### src/rtl/alu_pkg.sv
// Shared types and helpers for the sequential ALU.
package alu_pkg;

  typedef enum logic [3:0] {
    ALU_ADD  = 4'h0,
    ALU_SUB  = 4'h1,
    ALU_NOT  = 4'h2,
    ALU_AND  = 4'h3,
    ALU_OR   = 4'h4,
    ALU_XOR  = 4'h5,
    ALU_LT   = 4'h6,
    ALU_EQ   = 4'h7,
    ALU_ADC  = 4'h8,
    ALU_SLL  = 4'h9,
    ALU_SRL  = 4'hA,
    ALU_SRA  = 4'hB,
    ALU_MUL  = 4'hC,
    ALU_DIVU = 4'hD,
    ALU_REMU = 4'hE,
    ALU_ILL  = 4'hF
  } alu_op_e;

  typedef enum logic [1:0] {
    ST_IDLE = 2'd0,
    ST_BUSY = 2'd1,
    ST_DONE = 2'd2
  } alu_state_e;

  // Two's-complement overflow of an addition from the operand and sum sign bits.
  function automatic logic add_ovf(input logic a_msb, input logic b_msb, input logic s_msb);
    return (a_msb == b_msb) && (s_msb != a_msb);
  endfunction

  // Ops served by the multi-cycle multiply/divide datapath.
  function automatic logic is_iter(input alu_op_e op);
    return op inside {ALU_MUL, ALU_DIVU, ALU_REMU};
  endfunction

endpackage

### src/rtl/alu_iter_muldiv.sv
// Iterative unsigned multiply / restoring divide, one bit per cycle.
// Ports: start loads a/b and performs the first step; done pulses for one
// cycle once hi/lo hold the final value (MUL: {hi,lo} = a*b; DIV: lo =
// quotient, hi = remainder; divide by zero naturally yields lo = all ones,
// hi = a).
module alu_iter_muldiv #(
  parameter int unsigned W = 8
) (
  input  logic         clk,
  input  logic         rst,
  input  logic         start,
  input  logic         div_mode,
  input  logic [W-1:0] a,
  input  logic [W-1:0] b,
  output logic         done,
  output logic [W-1:0] hi,
  output logic [W-1:0] lo
);

  localparam int unsigned CW = $clog2(W);

  logic [W-1:0]  hi_q, lo_q, aux_q;
  logic          div_q, run_q, done_q;
  logic [CW-1:0] cnt_q;

  logic [W-1:0]  cur_hi, cur_lo, cur_aux, nxt_hi, nxt_lo;
  logic          cur_div, ge;
  logic [W:0]    mul_sum, div_sh;

  // One step of the selected algorithm; on start it operates on freshly loaded operands.
  always_comb begin
    cur_hi  = start ? '0 : hi_q;
    cur_lo  = start ? a : lo_q;
    cur_aux = start ? b : aux_q;
    cur_div = start ? div_mode : div_q;

    mul_sum = {1'b0, cur_hi} + (cur_lo[0] ? {1'b0, cur_aux} : '0);
    div_sh  = {cur_hi, cur_lo[W-1]};
    ge      = div_sh >= {1'b0, cur_aux};

    if (cur_div) begin
      nxt_hi = ge ? W'(div_sh - {1'b0, cur_aux}) : div_sh[W-1:0];
      nxt_lo = {cur_lo[W-2:0], ge};
    end else begin
      nxt_hi = mul_sum[W:1];
      nxt_lo = {mul_sum[0], cur_lo[W-1:1]};
    end
  end

  // Step counter loads W-1 on start; the last step happens when it reads 1.
  always_ff @(posedge clk) begin
    if (rst) begin
      hi_q   <= '0;
      lo_q   <= '0;
      aux_q  <= '0;
      div_q  <= 1'b0;
      run_q  <= 1'b0;
      done_q <= 1'b0;
      cnt_q  <= '0;
    end else begin
      done_q <= 1'b0;
      if (start || run_q) begin
        hi_q <= nxt_hi;
        lo_q <= nxt_lo;
      end
      if (start) begin
        aux_q <= b;
        div_q <= div_mode;
        run_q <= 1'b1;
        cnt_q <= CW'(W - 1);
      end else if (run_q) begin
        cnt_q <= cnt_q - CW'(1);
        if (cnt_q == CW'(1)) begin
          run_q  <= 1'b0;
          done_q <= 1'b1;
        end
      end
    end
  end

  assign done = done_q;
  assign hi   = hi_q;
  assign lo   = lo_q;

endmodule

### src/rtl/seq_alu.sv
// Registered ALU with valid/ready request and result handshakes.
// Ports: in_valid/in_ready accept {op,a,b,cin}; out_valid/out_ready
// return {result,carry,overflow,zero}. Single-cycle ops produce a result
// one cycle after acceptance; MUL/DIVU/REMU take W+1 cycles.
module seq_alu
  import alu_pkg::*;
#(
  parameter int unsigned W = 8
) (
  input  logic         clk,
  input  logic         rst,
  input  logic         in_valid,
  output logic         in_ready,
  input  logic [3:0]   op,
  input  logic [W-1:0] a,
  input  logic [W-1:0] b,
  input  logic         cin,
  output logic         out_valid,
  input  logic         out_ready,
  output logic [W-1:0] result,
  output logic         carry,
  output logic         overflow,
  output logic         zero
);

  localparam int unsigned SHW = $clog2(W);

  alu_state_e   state_q, state_d;
  alu_op_e      op_e, op_q;
  logic         bz_q;
  logic         it_start, load_sc, load_it;
  logic         it_done;
  logic [W-1:0] it_hi, it_lo, it_res;
  logic         it_ovf;

  logic [W-1:0]   b_eff, sc_res;
  logic           cin_eff, sum_ovf, sc_carry, sc_ovf;
  logic [W:0]     sum;
  logic [SHW-1:0] sh;

  assign op_e = alu_op_e'(op);

  // Single-cycle ops; SUB and LT share the adder with an inverted addend.
  always_comb begin
    b_eff   = b;
    cin_eff = 1'b0;
    if (op_e == ALU_SUB || op_e == ALU_LT) begin
      b_eff   = ~b;
      cin_eff = 1'b1;
    end else if (op_e == ALU_ADC) begin
      cin_eff = cin;
    end
    sum     = {1'b0, a} + {1'b0, b_eff} + (W+1)'(cin_eff);
    sum_ovf = add_ovf(a[W-1], b_eff[W-1], sum[W-1]);
    sh      = b[SHW-1:0];

    sc_res   = '0;
    sc_carry = 1'b0;
    sc_ovf   = 1'b0;
    case (op_e)
      ALU_ADD, ALU_SUB, ALU_ADC: begin
        sc_res   = sum[W-1:0];
        sc_carry = sum[W];
        sc_ovf   = sum_ovf;
      end
      ALU_NOT: sc_res = ~a;
      ALU_AND: sc_res = a & b;
      ALU_OR:  sc_res = a | b;
      ALU_XOR: sc_res = a ^ b;
      ALU_LT:  sc_res = W'(sum[W-1] ^ sum_ovf);
      ALU_EQ:  sc_res = W'(a == b);
      ALU_SLL: sc_res = a << sh;
      ALU_SRL: sc_res = a >> sh;
      ALU_SRA: sc_res = W'($signed(a) >>> sh);
      default: sc_res = '0;
    endcase
  end

  alu_iter_muldiv #(.W(W)) u_iter (
    .clk      (clk),
    .rst      (rst),
    .start    (it_start),
    .div_mode (op_e != ALU_MUL),
    .a        (a),
    .b        (b),
    .done     (it_done),
    .hi       (it_hi),
    .lo       (it_lo)
  );

  // Select the multi-cycle result; divide-by-zero was noted at acceptance.
  always_comb begin
    it_res = it_lo;
    it_ovf = bz_q;
    case (op_q)
      ALU_MUL:  begin it_res = it_lo; it_ovf = |it_hi; end
      ALU_REMU: begin it_res = it_hi; it_ovf = bz_q;   end
      default:  begin it_res = it_lo; it_ovf = bz_q;   end
    endcase
  end

  // Next-state and load strobes.
  always_comb begin
    state_d  = state_q;
    it_start = 1'b0;
    load_sc  = 1'b0;
    load_it  = 1'b0;
    case (state_q)
      ST_IDLE: begin
        if (in_valid) begin
          if (is_iter(op_e)) begin
            it_start = 1'b1;
            state_d  = ST_BUSY;
          end else begin
            load_sc = 1'b1;
            state_d = ST_DONE;
          end
        end
      end
      ST_BUSY: begin
        if (it_done) begin
          load_it = 1'b1;
          state_d = ST_DONE;
        end
      end
      ST_DONE: begin
        if (out_ready) state_d = ST_IDLE;
      end
      default: state_d = ST_IDLE;
    endcase
  end

  // State, handshake flags and result registers.
  always_ff @(posedge clk) begin
    if (rst) begin
      state_q   <= ST_IDLE;
      in_ready  <= 1'b1;
      out_valid <= 1'b0;
      op_q      <= ALU_ADD;
      bz_q      <= 1'b0;
      result    <= '0;
      carry     <= 1'b0;
      overflow  <= 1'b0;
      zero      <= 1'b0;
    end else begin
      state_q   <= state_d;
      in_ready  <= (state_d == ST_IDLE);
      out_valid <= (state_d == ST_DONE);
      if (it_start) begin
        op_q <= op_e;
        bz_q <= (b == '0);
      end
      if (load_sc) begin
        result   <= sc_res;
        carry    <= sc_carry;
        overflow <= sc_ovf;
        zero     <= (sc_res == '0);
      end else if (load_it) begin
        result   <= it_res;
        carry    <= 1'b0;
        overflow <= it_ovf;
        zero     <= (it_res == '0);
      end
    end
  end

endmodule

### config.mk
export PLATFORM = asap7
export DESIGN_NAME = seq_alu
export DESIGN_NICKNAME = d
export VERILOG_FILES = /design/src/rtl/alu_pkg.sv /design/src/rtl/alu_iter_muldiv.sv /design/src/rtl/seq_alu.sv
export SDC_FILE = /design/constraint.sdc
export NUM_CORES = 1
export LEC_CHECK = 0
export BUFFER_PORTS_ARGS = -buffer_cell BUFx2_ASAP7_75t_R
export CAP_MARGIN = 20
export CORE_MARGIN = 1
export CORE_UTILIZATION = 35
export CORNER = TC
export CTS_BUF_LIST = BUFx16f_ASAP7_75t_R
export DETAILED_ROUTE_END_ITERATION = 6
export SYNTH_ARGS = -nofsm -noshare
export SYNTH_HDL_FRONTEND = slang
export SYNTH_HIERARCHICAL = 1
export SYNTH_MINIMUM_KEEP_SIZE = 0
export SYNTH_SLANG_ARGS = --single-unit
### constraint.sdc
# times in ps, capacitances in fF
create_clock -name clk -period 1520 [get_ports clk]
set_input_delay 304 -clock clk [delete_from_list [all_inputs] [get_ports clk]]
set_output_delay 304 -clock clk [all_outputs]
set_load 1 [all_outputs]
==> run metrics, run 1 <==
syn_nets about 800; worst clock skew about 2.9 ps; top cell family by delay on the critical path buffers and inverters; Startpoint Class input port; die area 318 sq um; WHS Endpoint op_q[2]; P&R area growth vs syn 4.99%; worst-case reg-to-reg path depth 12; Max Clk Rate a little over 1000 MHz; Unique masters post-synth 44; Total GRT Usage 8.20%; Final setup violation count 0; Worst path max stage delay approximately 120 ps; share of cells above drive strength 1 between 30% and 40%; routed length per instance 2.51 um; synth warn 33; Worst-path clk slew approximately 13 ps; unrepaired setup endpoints after global routing no; vias in the first global route between 6000 and 7000; vias per inst about 8.1; gr ovfl total 0; register-to-register setup slack 812 ps; Post-route DRC 0; worst path bufs/invs 4; Die Span Y ~18 um; fraction of registers with async set/reset 0%; n_diodes 0; Max-cap violations 0; Initial Util between 30% and 40%; Final nets between 800 and 900; first-pass GRT wire length ~3400 um; router iterations before antenna repair 4; vias 7258; R2R Path End u_iter/hi[7]; core footprint 247 sq um; period utilization 63.5%; TritonCTS clock tree done; Rows a little under 60; GP Congestion between 0.6 and 0.7; Post-CTS Setup Bufs 0; clk buf depth 2; Hold Path Class reg2reg; post-cts sizing count 0; outcome finished, final reports clean; HPWL Detailed roughly 1700 um; commonest non-fill, non-tap cell in the layout INVx1; Syn Inst Count 786; synthesized area 87.7 sq um; CP max stage cell INVx1; Worst Path Required 1541 ps; final setup TNS 0 ps; Final Hold Vio Count 0; Hold Path Origin op_q[2]; critical path depth 14; total power density per cell area around 1700 mW/mm^2; sequential area share after synthesis ~16%; M3 Routed Length 1060 um; final max-slew violation count 0; Sink Count 49; Clock Latency Late Sink approximately 43 ps; commonest non-fill, non-tap cells in the layout 75 x INVx1, 74 x AO21x1, 56 x NAND2x1, 56 x OA21x2, 56 x OA211x2; Max-slew headroom between 40% and 50%; count of non-filler cells in the finished layout approximately 900; Port-buffer cells 37; worst hold path cell count 1; Final ANT Viol Nets 0; clk root buf BUFx16f; CTS H-tree depth 2; #FFs+latches synth 49; M4 wire len about 190 um; CP Max Fanout 69; Static Leak around 82 nW; M2 Routed Length approximately 980 um; Critical Path End Type register; I/O Pins 38; reg-to-reg startpoint out_valid; crit-path cells BUFx2, NAND2x1, AND3x1, NAND2x1, INVx2, BUFx3, INVx1, AO221x2, OA211x2, AOI211x1, NOR2x2, AND3x1, OR4x1, AOI221x1; drt total wl 2250 um; largest net degree at the start of global routing 70; total CTS buffers 5; Initial DRC Count roughly 200; fillers ~1200; hold buffer count at CTS 0; Avg Synthesized Cell Area around 0.11 sq um; maximum vdd ir drop 0.865 mV; min Tclk post-route 966 ps; Worst-Margin Slew 185 ps; CP arrival 987 ps; Placed Instances just under 900; Crit Path Category in2reg; Die Width about 18 um; top_reg_cell synth DFFHQNx1
-- worst register-to-register path, delay by kind of cell (launching register included) --
kind / cells / stage delay, ps
buffers and inverters: 3 / 224
AND/OR/NAND/NOR: 5 / 213
AO/OA/AOI/OAI: 4 / 183
flip-flops: 1 / 69
-- per-layer routing --
metal / share of wire [%] / vias to the layer above / global-route usage, %
M3: 47 / 421 / 16.1
M6: 0 / 0 / 0
M4: 8.2 / 24 / 1.25
M2: 43 / 4026 / 21.4
M7: 0 / - / 0
M1: - / 2787 / -
M5: 1.4 / 0 / 1.07
-- registers in the layout, indices dropped and copies added (netlist names) --
register	cells
overflow	1
carry	1
u_iter/hi	8
u_iter/aux_q	8
u_iter/cnt_q	3
u_iter/run_q	1
u_iter/done	1
in_ready	1
zero	1
out_valid	1
op_q	4
u_iter/div_q	1
u_iter/lo	8
state_q	1
result	8
bz_q	1
-- kinds of logic after synthesis --
family          share of synthesized area (%)
compound gates                           35.8
flops                                    16.3
xor+xnor                                 8.60
simple gates                             28.8
buf+inv                                  9.00
fa+ha+maj                                1.51
-- cells in the mapped netlist, drive strengths merged, types with 9 or more instances --
master,n,area [sq um]
NAND2,58,5.19
BUF,51,4.16
AND3,39,3.41
OA21,56,5.72
OR4,20,2.04
OR2,23,2.01
NOR2,39,3.47
AO221,10,1.47
INV,82,3.73
OR3,42,3.67
AO21,74,6.47
AND2,37,3.30
AOI21,12,1.40
DFFHQN,49,14.3
XOR2,11,1.76
AND4,12,1.22
AOI211,9,1.57
OA211,56,6.53
OAI21,17,1.98
XNOR2,36,5.77
-- power by group --
part | internal (mW) | switching [mW]
logic | 0.0306 | 0.0332
registers | 0.0422 | 0.00256
clock network | 0.0281 | 0.0170
total | 0.101 | 0.0527
-- metrics by stage --
stage	hold slack (ps)	area, sq um	util, %	total power [mW]	setup WS, ps
after detailed placement	54.4	89.7	36.3	0.109	531
after floorplan	51.9	87.7	-	0.101	616
after CTS	54.4	92.0	37.3	0.154	570
final	54.4	92.0	37.3	0.154	554
after global routing	55.1	92.0	37.3	0.158	537
after global placement	54.8	89.7	36.3	0.109	533
-- worst max path at each step --
| stage | from | end | slack [ps] |
|---|---|---|---|
| 2_1_floorplan | op[3] | u_iter/hi[5] | 616 |
| 3_3_place_gp | op[0] | u_iter/hi[7] | 533 |
| 3_5_place_dp | op[0] | u_iter/hi[7] | 531 |
| 4_1_cts | op[0] | u_iter/hi[7] | 570 |
| 5_1_grt | op[0] | u_iter/hi[7] | 537 |
| 6_report | op[0] | u_iter/hi[7] | 554 |
-- layout make-up --
class | instances | area, sq um | share of cell area, %
clock inverters | 2 | 0.423 | 0.459
repair buffers | 38 | 2.78 | 3.03
well taps | 116 | 3.38 | 3.68
flip-flops and latches | 49 | 14.3 | 15.5
multi-input cells | 604 | 65.5 | 71.2
clock buffers | 6 | 1.92 | 2.09
inverters | 82 | 3.75 | 4.07
Power figures use the tool's default switching activity.
==> inputs of run 2 (changes only) <==
- clock period: 1520 -> 910 ps (I/O delays scaled with it)
==> run 2 against run 1 <==
Net effect: die area is the same; non-clock buffer count increased by 1; clock skew is 0.46 ps higher; largest cell class unchanged; utilization down 0.14 points; largest power group unchanged; via count down 0.22%; critical path depth did not move; wire length up 1.5%; critical endpoint unchanged; first-iteration DRC count rose by 30%; clock-buffer cell count decreased by 1.
==> run metrics, run 2 (synthesized netlist as in run 1, its figures left out) <==
die area 318 sq um (unchanged); Static Leak 82.0 nW (-0.15%); final non-filler cell area 91.7 sq um (-0.36%); first-pass GRT wire length 3450 um (+3.0%); vias per inst 8.06 (-0.33%); unrepaired setup endpoints after global routing no; drt total wl 2280 um (+1.5%); min Tclk post-route roughly 740 ps; Clock Latency Late Sink 43 ps (about the same); Max-slew headroom 54.4% (+12 points); CTS H-tree depth 2 (unchanged); final max-slew violation count 0 (unchanged); TritonCTS clock tree done; Max-cap violations 0 (unchanged); placed cell area 89.8 sq um (+0.16%); fillers 1269 (+2.5%); CP Max Fanout 40 (-42%); Critical Path End Type register; Initial DRC Count 267 (+30%); Initial Util 35.5% (unchanged); vias in the first global route 6332 (+4.8%); Final Total Pwr 0.250 mW (+62%); commonest non-fill, non-tap cell in the layout INVx1; gr ovfl total 0 (unchanged); total power density per cell area 2720 mW/mm^2 (+63%); worst clock skew 3.33 ps (+0.458 ps); I/O Pins 38 (unchanged); area of the multi-input gates 65.5 sq um (unchanged); commonest non-fill, non-tap cells in the layout 75 x INVx1, 74 x AO21x1, 56 x NAND2x1, 56 x OA21x2, 56 x OA211x2; clk buf depth 2 (unchanged); Post-CTS Setup Bufs 0 (unchanged); largest net degree at the start of global routing 41 (-41%); vias 7242 (-0.22%); maximum vdd ir drop 1.44 mV (+66%); period utilization 81.2%; outcome finished, final reports clean; count of non-filler cells in the finished layout 898 (+0.11%); Worst Path Required 932 ps (-610 ps); Final ANT Viol Nets 0 (unchanged); share of cells above drive strength 1 38.6% (+0.079 points); clk root buf BUFx16f; Worst-path clk slew 15 ps (+2 ps); CP arrival 761 ps (-226 ps); Final nets 808 (+0.12%); Hold Path Class reg2reg; Rows 58 (unchanged); Port-buffer cells 37 (unchanged); Final Hold Vio Count 0 (unchanged); total CTS buffers 5 (unchanged); Die Span Y 17.8 um (unchanged); hold buffer count at CTS 0 (unchanged); router iterations before antenna repair 5 (+1); GP Congestion 0.624 (about the same); Max Clk Rate approximately 1400 MHz; Total GRT Usage 8.46% (+0.26 points); HPWL Detailed 1740 um (+1.7%); post-cts sizing count 0 (unchanged); Die Width 17.8 um (unchanged); n_diodes 0 (unchanged); routed length per instance 2.54 um (+1.4%); sequential cell area 14.3 sq um (unchanged); Sink Count 49 (unchanged); Placed Instances 890 (+0.11%); Post-route DRC 0 (unchanged); final setup TNS 0 ps (unchanged); Startpoint Class input port; core footprint 247 sq um (unchanged); P&R area growth vs syn 4.61%; Worst-Margin Slew 146 ps (-39.1 ps); Final setup violation count 0 (unchanged); Crit Path Category in2reg
[run 2: changes by cell type in the layout (fill, tap and decap cells not counted), sizes merged]
cell / previous run / this run
CKINVDC: 1 / 0
INV: 83 / 85
[run 2: power by group]
part           switching [mW]  leakage [nW]  total [mW]  internal, mW
sequential            0.00430          10.9      0.0747        0.0704
clock                  0.0284          2.86      0.0681        0.0398
combinational          0.0555          68.3       0.107        0.0512
total                  0.0881          82.0       0.250         0.161
[run 2: worst paths after layout]
path / startpoint / to / slack, ps / cells after the start
setup / recovery: op[0] / u_iter/hi[7] / 171 / 14
hold / removal: op_q[3] / op_q[3] / 54 / 1
setup reg to reg: out_valid / u_iter/hi[7] / 292 / 12
hold reg to reg: op_q[3] / op_q[3] / 54 / 1
[run 2: area by class of cell]
class                   instances  share of cell area [%]
inverters                      82                    4.09
multi-input cells             604                    71.4
clock inverters                 3                   0.286
flip-flops and latches         49                    15.6
well taps                     116                    3.69
repair buffers                 39                    3.20
clock buffers                   5                    1.75
[run 2: layer usage]
layer  GRT usage (%)  wire length (um)  part of all wire [%]
M3              15.7              1040                    46
M2              22.3               984                    43
M5              1.20                30                   1.3
M7                 0                 0                     0
M4              2.10               229                    10
M6                 0                 0                     0
[run 2: critical path, cell delays in order]
cell and delay (ps):
BUFx2 42, NAND2x1 31, AND3x1 32, NAND2x1 42, INVx2 67, BUFx6f 50, OA211x2 49, AO221x2 44
OA211x2 39, AOI211x1 48, NOR2x2 46, AND3x1 27, OR4x1 39, AOI221x1 16
[run 2: per-stage QoR]
step	setup slack [ps]	hold WS (ps)	utilization, %
floorplan	128	51.9	-
global placement	141	53.3	36.4
detailed placement	132	54.0	36.4
CTS	173	54.1	37.1
global route	148	57.0	37.1
finish	171	53.9	37.1
==> inputs of run 3 (changes only) <==
- ABC_AREA: not set -> 1
- clock period: 910 -> 690 ps (I/O delays scaled with it)
==> run 3 against run 2 <==
Net effect: worst hold slack better by 1.8 ps; design area increased by 4.4%; clock power increased by 45%; clock skew shrank 0.66 ps; critical path type unchanged.
==> run metrics, run 3 <==
final max-slew violation count 0 (unchanged); Post-route DRC 0 (unchanged); M3 Routed Length 1090 um (+5.2%); Worst path max stage delay 48 ps (-19 ps); Max-cap violations 0 (unchanged); R2R Path End u_iter/hi[5]; sequential area share after synthesis 15.7% (-0.57 points); TritonCTS clock tree done; maximum vdd ir drop 1.72 mV (+20%); Worst Path Required 718 ps (-213 ps); M4 wire len 130 um (-43%); Final setup violation count 0 (unchanged); hold buffer count at CTS 0 (unchanged); top cell family by delay on the critical path simple AND/OR/NAND/NOR gates; Combinational Power Share 43.0% (+0.2 points); #FFs+latches synth 49 (unchanged); Max Clk Rate around 1800 MHz; Syn Inst Count 846 (+7.6%); Final Total Pwr 0.346 mW (+38%); most frequent cell after synthesis INVx1; Die Width 18.1 um (+1.6%); Initial Util 35.6% (+0.061 points); drt total wl 2150 um (-5.9%); worst hold path cell count 1 (unchanged); vias in the first global route 6367 (+0.55%); synth cell count leaders 125 x INVx1, 96 x NOR2x1, 82 x NAND2x1; die area 328 sq um (+3.2%); placed cell area 93.7 sq um (+4.3%); Clk pwr share 28.6% (+1.3 points); commonest non-fill, non-tap cells in the layout 125 x INVx1, 96 x NOR2x1, 82 x NAND2x1; worst path bufs/invs 2 (-1); Worst-Margin Slew 158 ps (+12.0 ps); area of the multi-input gates 66.5 sq um (+1.5%); net switching power 0.133 mW (+51%); Initial DRC Count 121 (-55%); Sink Count 49 (unchanged); outcome finished, final reports clean; period utilization between 80% and 90%; Hold Path Origin op_q[3]; final setup TNS 0 ps (unchanged); vias 6918 (-4.5%); critical path depth 15 (+1); Final nets 883 (+9.3%); setup ws final 123 ps (-48.0 ps); worst-case reg-to-reg path depth 14 (+2); syn_nets 873 (+7.4%); Final Hold Vio Count 0 (unchanged); register-to-register setup slack 202 ps (-90 ps); share of cells above drive strength 1 22.2% (-16 points); first-pass GRT wire length 3350 um (-3.1%); Static Leak 82.9 nW (+1.1%); Max-slew headroom 50.6% (-3.8 points); router iterations before antenna repair 4 (-1); CP arrival 596 ps (-165 ps); n_diodes 0 (unchanged); CTS H-tree depth 2 (unchanged); M2 Routed Length 880 um (-11%); I/O Pins 38 (unchanged); P&R area growth vs syn 5.41%; Internal Power 0.212 mW (+32%); Unique masters post-synth 41 (-6.8%); fillers 1341 (+5.7%); Avg Synthesized Cell Area 0.107 sq um (-3.7%); Post-CTS Setup Bufs 0 (unchanged); fraction of registers with async set/reset 0% (unchanged); Synth top area share 15.7% (-0.57 points); crit-path cells BUFx2, AND2x2, OR3x1, NOR2x1, BUFx10, NAND2x1, OAI21x1, AND3x1, FAx1, NOR2x1, OAI21x1, OAI21x1, XOR2x2, AOI21x1, AOI21x1; Hold Path Class reg2reg; sw frac 38.5% (+3.2 points); total CTS buffers 5 (unchanged); Startpoint Class input port; commonest non-fill, non-tap cell in the layout INVx1; Critical Path End Type register; synth warn 33 (unchanged); CP Max Fanout 51 (+28%); Total GRT Usage 8.04% (-0.41 points); gr ovfl total 0 (unchanged); unrepaired setup endpoints after global routing no; Port-buffer cells 37 (unchanged); area leader, netlist DFFHQNx1; Crit Path Category in2reg; largest net degree at the start of global routing 52 (+27%); reg-to-reg startpoint state_q[0]; Area contributors post-synth DFFHQNx1 16%, AOI21x1 9.6%, NOR2x1 9.2%, OAI21x1 8.6%, NAND2x1 7.9%; Rows 59 (+1.7%); clk root buf BUFx16f; Critical Path Most Common Cell OAI21x1; vias per inst 7.10 (-12%); Die Span Y 18.1 um (+1.6%); Sequential Power Share 28.4% (-1.5 points); final non-filler cell area 95.8 sq um (+4.4%); worst clock skew 2.67 ps (-0.664 ps); Worst-path clk slew 13 ps (-2 ps); core footprint 255 sq um (+3.5%); clk buf depth 2 (unchanged); Setup Slack @ Placement 85.3 ps (-46.8 ps); top_reg_cell synth DFFHQNx1; Clock Latency Late Sink 42 ps (about the same); Final ANT Viol Nets 0 (unchanged); WHS Endpoint op_q[3]; WHS 55.6 ps (+1.76 ps); min Tclk post-route 567 ps; routed length per instance 2.20 um (-13%); synthesized area 90.8 sq um (+3.6%); CP max stage cell AND3x1; sequential cell area 14.3 sq um (unchanged); HPWL Detailed 1730 um (-0.26%); total power density per cell area 3610 mW/mm^2 (+33%); post-cts sizing count 0 (unchanged); GP Congestion 0.609 (-2.5%)
run 3: cell count changes in the layout (fill, tap and decap cells not counted), sizes merged, moves of 17 or more:
| cell | delta |
|---|---|
| AOI21 | +63 |
| INV | +47 |
| NAND2 | +32 |
| NAND3 | +18 |
| NOR2 | +68 |
| OA211 | -49 |
| OAI21 | +50 |
| OR2 | -21 |
| OR3 | -27 |
| OR4 | -17 |
| XNOR2 | -29 |
run 3: per-stage QoR:
stage               utilization [%]  instances
finish                         37.5        975
floorplan                         -        846
detailed placement             36.7        967
CTS                            37.5        975
global placement               36.7        967
global route                   37.5        975
run 3: logic make-up after synthesis:
family | count (synthesis) | share of synthesized area, %
fa+ha+maj | 2 | 0.449
xor+xnor | 29 | 5.14
flops | 49 | 15.7
buf+inv | 173 | 11.1
simple gates | 306 | 33.0
compound gates | 287 | 34.6
run 3: per-layer routing:
layer / global-route usage (%) / vias to the layer above / share of wire (%)
M7: 0 / - / 0
M6: 0 / 0 / 0
M5: 1.32 / 0 / 2.0
M4: 1.35 / 42 / 6.0
M3: 17.1 / 292 / 51
M2: 18.9 / 3802 / 41
M1: - / 2782 / -
run 3: worst max-delay path by stage:
stage,from,to,slack [ps]
detailed placement,op[1],u_iter/hi[5],85
global route,op[1],u_iter/hi[1],109
finish,op[1],u_iter/hi[5],123
floorplan,op[0],u_iter/hi[5],133
CTS,op[1],u_iter/hi[5],135
global placement,op[1],u_iter/hi[5],91
run 3: power groups by stage:
stage / combinational [mW] / sequential [mW] / clock (mW)
after floorplan: 0.133 / 0.0996 / 0
after global placement: 0.148 / 0.101 / 0
after detailed placement: 0.148 / 0.100 / 0
after CTS: 0.149 / 0.0983 / 0.0990
after global routing: 0.156 / 0.0985 / 0.102
final: 0.149 / 0.0983 / 0.0987
run 3: worst register-to-register path, stage by stage (launching register included):
cell and delay, ps:
DFFHQNx1 60, AND3x1 31, INVx1 16, NOR2x1 15
BUFx10 36, NAND2x1 47, OAI21x1 45, AND3x1 49
FAx1 44, NOR2x1 31, OAI21x1 27, OAI21x1 14
XOR2x2 35, AOI21x1 10, AOI21x1 16
run 3: layout make-up:
| cell class | count | share of cell area (%) |
|---|---|---|
| Clock buffer | 6 | 2.01 |
| Clock inverter | 2 | 0.183 |
| Inverter | 130 | 6.11 |
| Multi-Input combinational cell | 624 | 69.4 |
| Sequential cell | 49 | 14.9 |
| Tap cell | 118 | 3.59 |
| Timing Repair Buffer | 46 | 3.76 |
